<file path="src/rtl/encoder_pkg.sv">
// Shared widths, index codes and the population-count helper for the 4-to-2 encoder.
package encoder_pkg;
    localparam int IN_W  = 4;
    localparam int OUT_W = 2;
    localparam int CNT_W = 3;

    localparam logic [OUT_W-1:0] IDX0 = 2'd0;
    localparam logic [OUT_W-1:0] IDX1 = 2'd1;
    localparam logic [OUT_W-1:0] IDX2 = 2'd2;
    localparam logic [OUT_W-1:0] IDX3 = 2'd3;

    function automatic logic [CNT_W-1:0] popcount(input logic [IN_W-1:0] v);
        logic [CNT_W-1:0] cnt;
        cnt = '0;
        for (int i = 0; i < IN_W; i++) begin
            cnt = cnt + {{(CNT_W-1){1'b0}}, v[i]};
        end
        return cnt;
    endfunction
endpackage

</file>
<file path="src/rtl/encoder_4_2_core.sv">
// Combinational priority encode of the enable-gated request vector.
module encoder_4_2_core
    import encoder_pkg::*;
#(
    parameter bit HIGH_PRIO = 1'b1
) (
    input  logic [IN_W-1:0]  in,
    input  logic             en,
    output logic [OUT_W-1:0] y_c,
    output logic             valid_c,
    output logic             multi_c
);
    logic [IN_W-1:0] gated;

    // Masking with en first keeps unknown request bits out of every output while disabled.
    assign gated = in & {IN_W{en}};

    always_comb begin
        y_c = IDX0;
        if (HIGH_PRIO) begin
            if (gated[3])      y_c = IDX3;
            else if (gated[2]) y_c = IDX2;
            else if (gated[1]) y_c = IDX1;
            else               y_c = IDX0;
        end else begin
            if (gated[0])      y_c = IDX0;
            else if (gated[1]) y_c = IDX1;
            else if (gated[2]) y_c = IDX2;
            else if (gated[3]) y_c = IDX3;
            else               y_c = IDX0;
        end
    end

    assign valid_c = |gated;
    assign multi_c = (popcount(gated) > CNT_W'(1));
endmodule

</file>
<file path="src/rtl/encoder_4_2.sv">
// Registered 4-to-2 priority encoder: reset synchroniser plus output flops around the core.
module encoder_4_2
    import encoder_pkg::*;
#(
    parameter bit HIGH_PRIO = 1'b1
) (
    input  logic             clk,
    input  logic             rst_n,
    input  logic [IN_W-1:0]  in,
    input  logic             en,
    output logic [OUT_W-1:0] y,
    output logic             valid,
    output logic             multi
);
    logic [1:0]       rst_sync;
    logic             rst_int_n;
    logic [OUT_W-1:0] y_c;
    logic             valid_c;
    logic             multi_c;

    // Assert passes straight through; release reaches the output flops two edges later.
    always_ff @(posedge clk or negedge rst_n) begin
        if (!rst_n) rst_sync <= 2'b00;
        else        rst_sync <= {rst_sync[0], 1'b1};
    end

    assign rst_int_n = rst_sync[1];

    encoder_4_2_core #(
        .HIGH_PRIO (HIGH_PRIO)
    ) u_core (
        .in      (in),
        .en      (en),
        .y_c     (y_c),
        .valid_c (valid_c),
        .multi_c (multi_c)
    );

    always_ff @(posedge clk or negedge rst_int_n) begin
        if (!rst_int_n) begin
            y     <= IDX0;
            valid <= 1'b0;
            multi <= 1'b0;
        end else begin
            y     <= y_c;
            valid <= valid_c;
            multi <= multi_c;
        end
    end
endmodule

</file>
<file path="config.mk">
export PLATFORM = asap7
export DESIGN_NAME = encoder_4_2
export DESIGN_NICKNAME = d
export VERILOG_FILES = /design/src/rtl/encoder_pkg.sv /design/src/rtl/encoder_4_2_core.sv /design/src/rtl/encoder_4_2.sv
export SDC_FILE = /design/constraint.sdc
export NUM_CORES = 1
export LEC_CHECK = 0
export ABC_AREA = 0
export ABC_CLOCK_PERIOD_IN_PS = 104
export BUFFER_PORTS_ARGS = -buffer_cell BUFx2_ASAP7_75t_R
export CAP_MARGIN = 0
export CORE_AREA = 1 1 5.1 5.3
export CORNER = BC
export CTS_BUF_LIST = BUFx4_ASAP7_75t_R
export CTS_CLUSTER_SIZE = 12
export DETAILED_ROUTE_END_ITERATION = 7
export DIE_AREA = 0 0 6.1 6.3
export GPL_TIMING_DRIVEN = 0
export PLACE_DENSITY = 0.43
export SYNTH_ARGS = -nofsm -noshare
export SYNTH_HDL_FRONTEND = slang
export SYNTH_SLANG_ARGS = --single-unit
</file>
<file path="constraint.sdc">
# times in ps, capacitances in fF
create_clock -name clk -period 104 [get_ports clk]
set_input_delay 5.2 -clock clk [delete_from_list [all_inputs] [get_ports clk]]
set_output_delay 5.2 -clock clk [all_outputs]
set_load 1 [all_outputs]
</file>
## Word-level counts from Yosys, hierarchy flattened

Cells that the tools add are included.

| word-level totals | value |
|---|---|
| bits in latches | 0 |
| bits in read-only memories | 0 |
| memories | 0 |
| output and inout bits | 4 |
| flip-flop bits (word level) | 6 |
| memory bits (writable) | 0 |
| logic and storage cells | 13 |

| operators by class | value |
|---|---|
| equality and inequality tests | 0 |
| shifts and indexed selects | 0 |
| $lt $le $gt $ge | 1 |
| reduce and logical (&&, ||, !) cells | 1 |
| bitwise operators | 1 |
| $add $sub $neg | 3 |
| multiply operators | 0 |
| div/mod/pow operators | 0 |
| mux-type cells | 3 |

Operators by type and width:

| cell | count |
|---|---|
| 3-bit by 1-bit adder with 3-bit output | 2 |
| 4-bit AND | 1 |
| 2-bit two-way mux | 2 |
| 4-bit OR reduction | 1 |
| 3-bit by 1-bit > comparator with 1-bit output (second input constant) | 1 |
| 1-bit by 1-bit adder with 2-bit output | 1 |
| 1-bit two-way mux | 1 |

## Depth between registers and ports, before layout

| depth | value |
|---|---|
| word-level depth | 5 |
| mapped depth | 3 |

## Cells and area by module

Synthesis repeated with hierarchy kept, for this count alone.

| unflattened totals | value |
|---|---|
| cells, all modules | 22 |
| area total of the unflattened synthesis | 3.616 um^2 |

By module, submodules not included:

| module | cells each | area an instance (um^2) | sequential area each (um^2) | times used |
|---|---|---|---|---|
| encoder_4_2 | 13 | 2.756 | 2.274 | 1 |
| encoder_4_2_core | 9 | 0.860 | 0.000 | 1 |

## Worst setup path before layout

OpenSTA, ideal clock, no wires.

| path | value |
|---|---|
| kind | register to register |
| start point | register rst_sync[0] |
| end point | register rst_sync[1] |
| library setup time | 14.8 ps |
| data arrival time | 41.9 ps |
| period minus slack after synthesis | 56.7 ps |
| data required time | 89.2 ps |
| path slack | 47.3 ps |
| cell stages (with the launch flop) | 2 |
| path buffers | 0 |
| cells stage by stage | DFFASRHQNx1 INVx1 |

RTL lines:

| item | RTL line | source |
|---|---|---|
| from (decl) | encoder_4_2.sv:15 | `logic [1:0] rst_sync;` |
| from (signal assigned) | encoder_4_2.sv:24 | `else rst_sync <= {rst_sync[0], 1'b1};` |

No word-level cell between the ends.

## Worst setup path in the final report

| path | value |
|---|---|
| start point | register y[0] |
| end point | output port y[0] |

RTL lines:

| item | RTL line | source |
|---|---|---|
| from (decl) | encoder_4_2.sv:11 | `output logic [OUT_W-1:0] y,` |
| from (signal assigned) | encoder_4_2.sv:45 | `y <= y_c;` |

No word-level cell between the ends.

==> impl_results.md <==
- First-pass GRT wire length: around 100 um
- I/O pins: 11
- Yosys reg bits: 6
- Pwr Density: 32800 nW/um^2
- Wl on M2: 14 um
- CP endpoint kind: output port
- Post-Route WL: between 50 and 60 um
- Post-CTS Setup Bufs: 0
- Fin cells: 80
- WL M3: roughly 23 um
- Final setup fails: 0
- Pleak: 0.00254 uW
- Syn Area/Cell: about 0.16 um^2
- RR Startpoint: rst_sync[0]
- Clock Tree Root: BUFx4
- Layout Skew: ~0.6 ps
- Place WS: 33.4 ps
- Diode count: 0
- Hold slack: ~0.68 ps
- Number of global-route vias before repair: about 280
- Seq/Total Area, Yosys: 66.1%
- Synth warn: 1
- WL per Instance: just over 0.7 um
- Most frequent cells in the layout: BUFx2, INVx1, TIEHIx1
- Hold Path End: y[0]
- Die Y: ~6.3 um
- Core area: ~16 um^2
- Total CTS buffers: 3
- Clock tree from TritonCTS: built
- Drc violations: 0
- Critical path startpoint category: flip-flop
- Initial DRC Count: 5
- DIE AREA: 38.4 um^2
- Vias per cell: around 3.2
- DP Wirelength: about 43 um
- Most common cell after layout, fill and taps aside: BUFx2
- Clock transition at the registers of the reported paths: just over 8 ps
- Status: completed
- Wire length on M4: ~11 um
- IO Port Bufs: 10
- Net count, final: 59
- Hold WC Path Type: in2reg
- Least-Margin Pin Slew: approximately 25 ps
- Reg2reg setup slack: ~45 ps
- Synthesized area: between 3 and 4 um^2
- Endpoints failing hold: 0
- Hold path cells: 3
- Clock buffer depth: 2
- Critical R2R Capture: rst_sync[1]
- Rows: 15
- Worst R2R Path Depth: 1
- Placed insts: slightly below 70
- All-Layer GR Usage: 2.29%
- Post-route ant nets: 0
- Setup TNS: 0 ps
- Post-CTS sizing: 0
- RSZ-0062 raised after global routing: false
- Worst setup margin: ~7.6 ps
- Clk sink count: 6
- Crit path max fanout: 1
- Final Max Tran Viols: 0
- Die width: ~6 um
- Period utilization: 92.6%
- Hold_sp: in[1]
- FMAX: slightly above 10000 MHz
- H-tree depth: 1
- Count of different cell masters after synthesis: 10
- P&R area growth vs syn: 82.2%
- Worst IR drop on VDD: between 5 and 6 mV
- Data required, critical path: approximately 100 ps
- Grt ovf: 0
- Largest net degree at the start of global routing: 6
- Share of cells above drive strength 1: 56.0%
- WS Path Type: reg2out
- WP data arrival: 91 ps
- Skew-Pair Late Insertion Delay: 33 ps
- Cell count after synthesis: 22
- GPL Wtd Cong: ~0.48
- Max-cap violations: 0
- Final min period: around 96 ps
- DRT Pass-1 Iters: 4
- Starting density of the core: a little over a fifth
- Vias: between 200 and 300
- FILL cells: slightly below 90
- Worst rel slew slack: roughly 90%
- Total power: between 200 and 250 uW
-- routing by layer --
metal	track usage, %	part of all wire (%)	vias to the layer above
M1	-	-	115
M2	2.69	25	119
M3	3.74	40	20
M4	1.83	19	5
M5	3.37	12	0
M6	0	0	0
M7	0	0	-
-- kinds of logic after synthesis --
| kind of cell | after synthesis | synth area share, % |
|---|---|---|
| buffers and inverters | 7 | 8.90 |
| DFF | 6 | 66.1 |
| and+or+nand+nor | 4 | 11.0 |
| AOI/OAI and AO/OA | 3 | 8.90 |
| adders and majority gates | 1 | 3.81 |
| other | 1 | 1.27 |
-- area by class of cell --
type,instances,area [um^2],share of cell area [%]
clock buffers,3,0.306,4.88
multi-input cells,8,0.816,13.0
tie cells,7,0.306,4.88
flip-flops and latches,6,2.27,36.3
inverters,7,0.306,4.88
well taps,30,0.875,14.0
repair buffers,19,1.39,22.1
-- Yosys cell counts, drive strengths merged --
cell | n | area (um^2)
AND2 | 2 | 0.175
AO21 | 1 | 0.0875
INV | 7 | 0.306
DFFASRHQN | 6 | 2.27
OR4 | 1 | 0.117
TIEHI | 1 | 0.0437
OA21 | 1 | 0.102
OR3 | 1 | 0.0875
MAJ | 1 | 0.131
OA211 | 1 | 0.117
-- worst max-delay path by stage --
stage	start	endpoint	slack (ps)	cells past startpoint
floorplan	rst_sync[0]	rst_sync[1]	47	1
global placement	in[1]	multi	34	3
detailed placement	in[2]	multi	33	3
CTS	valid	valid	7	2
global route	y[0]	y[0]	5	2
finish	y[0]	y[0]	8	2
-- worst max-delay path, cell delays in order, from the launching register on --
cell and delay (ps):
DFFASRHQNx1 38, INVx1 7, BUFx2 13
-- stage by stage --
step           area, um^2  util (%)
2_1_floorplan        3.70         -
3_3_place_gp         5.31      32.4
3_5_place_dp         5.31      32.4
4_1_cts              6.27      38.2
5_1_grt              6.27      38.2
6_report             6.27      38.2
-- power breakdown --
| part | internal [uW] | switching (uW) |
|---|---|---|
| sequential | 72.7 | 1.56 |
| combinational | 20.1 | 14.6 |
| clock | 68.3 | 28.6 |
-- sequential cells by signal, summed over array words and instances (netlist names) --
name,flops
rst_sync,2
y,2
valid,1
multi,1
-- what timing repair did --
action                                  CTS  global route
endpoints found under the setup margin    0             0
hold buffers                              9             0
endpoints found under the hold margin     6             0
Power figures use the tool's default switching activity.
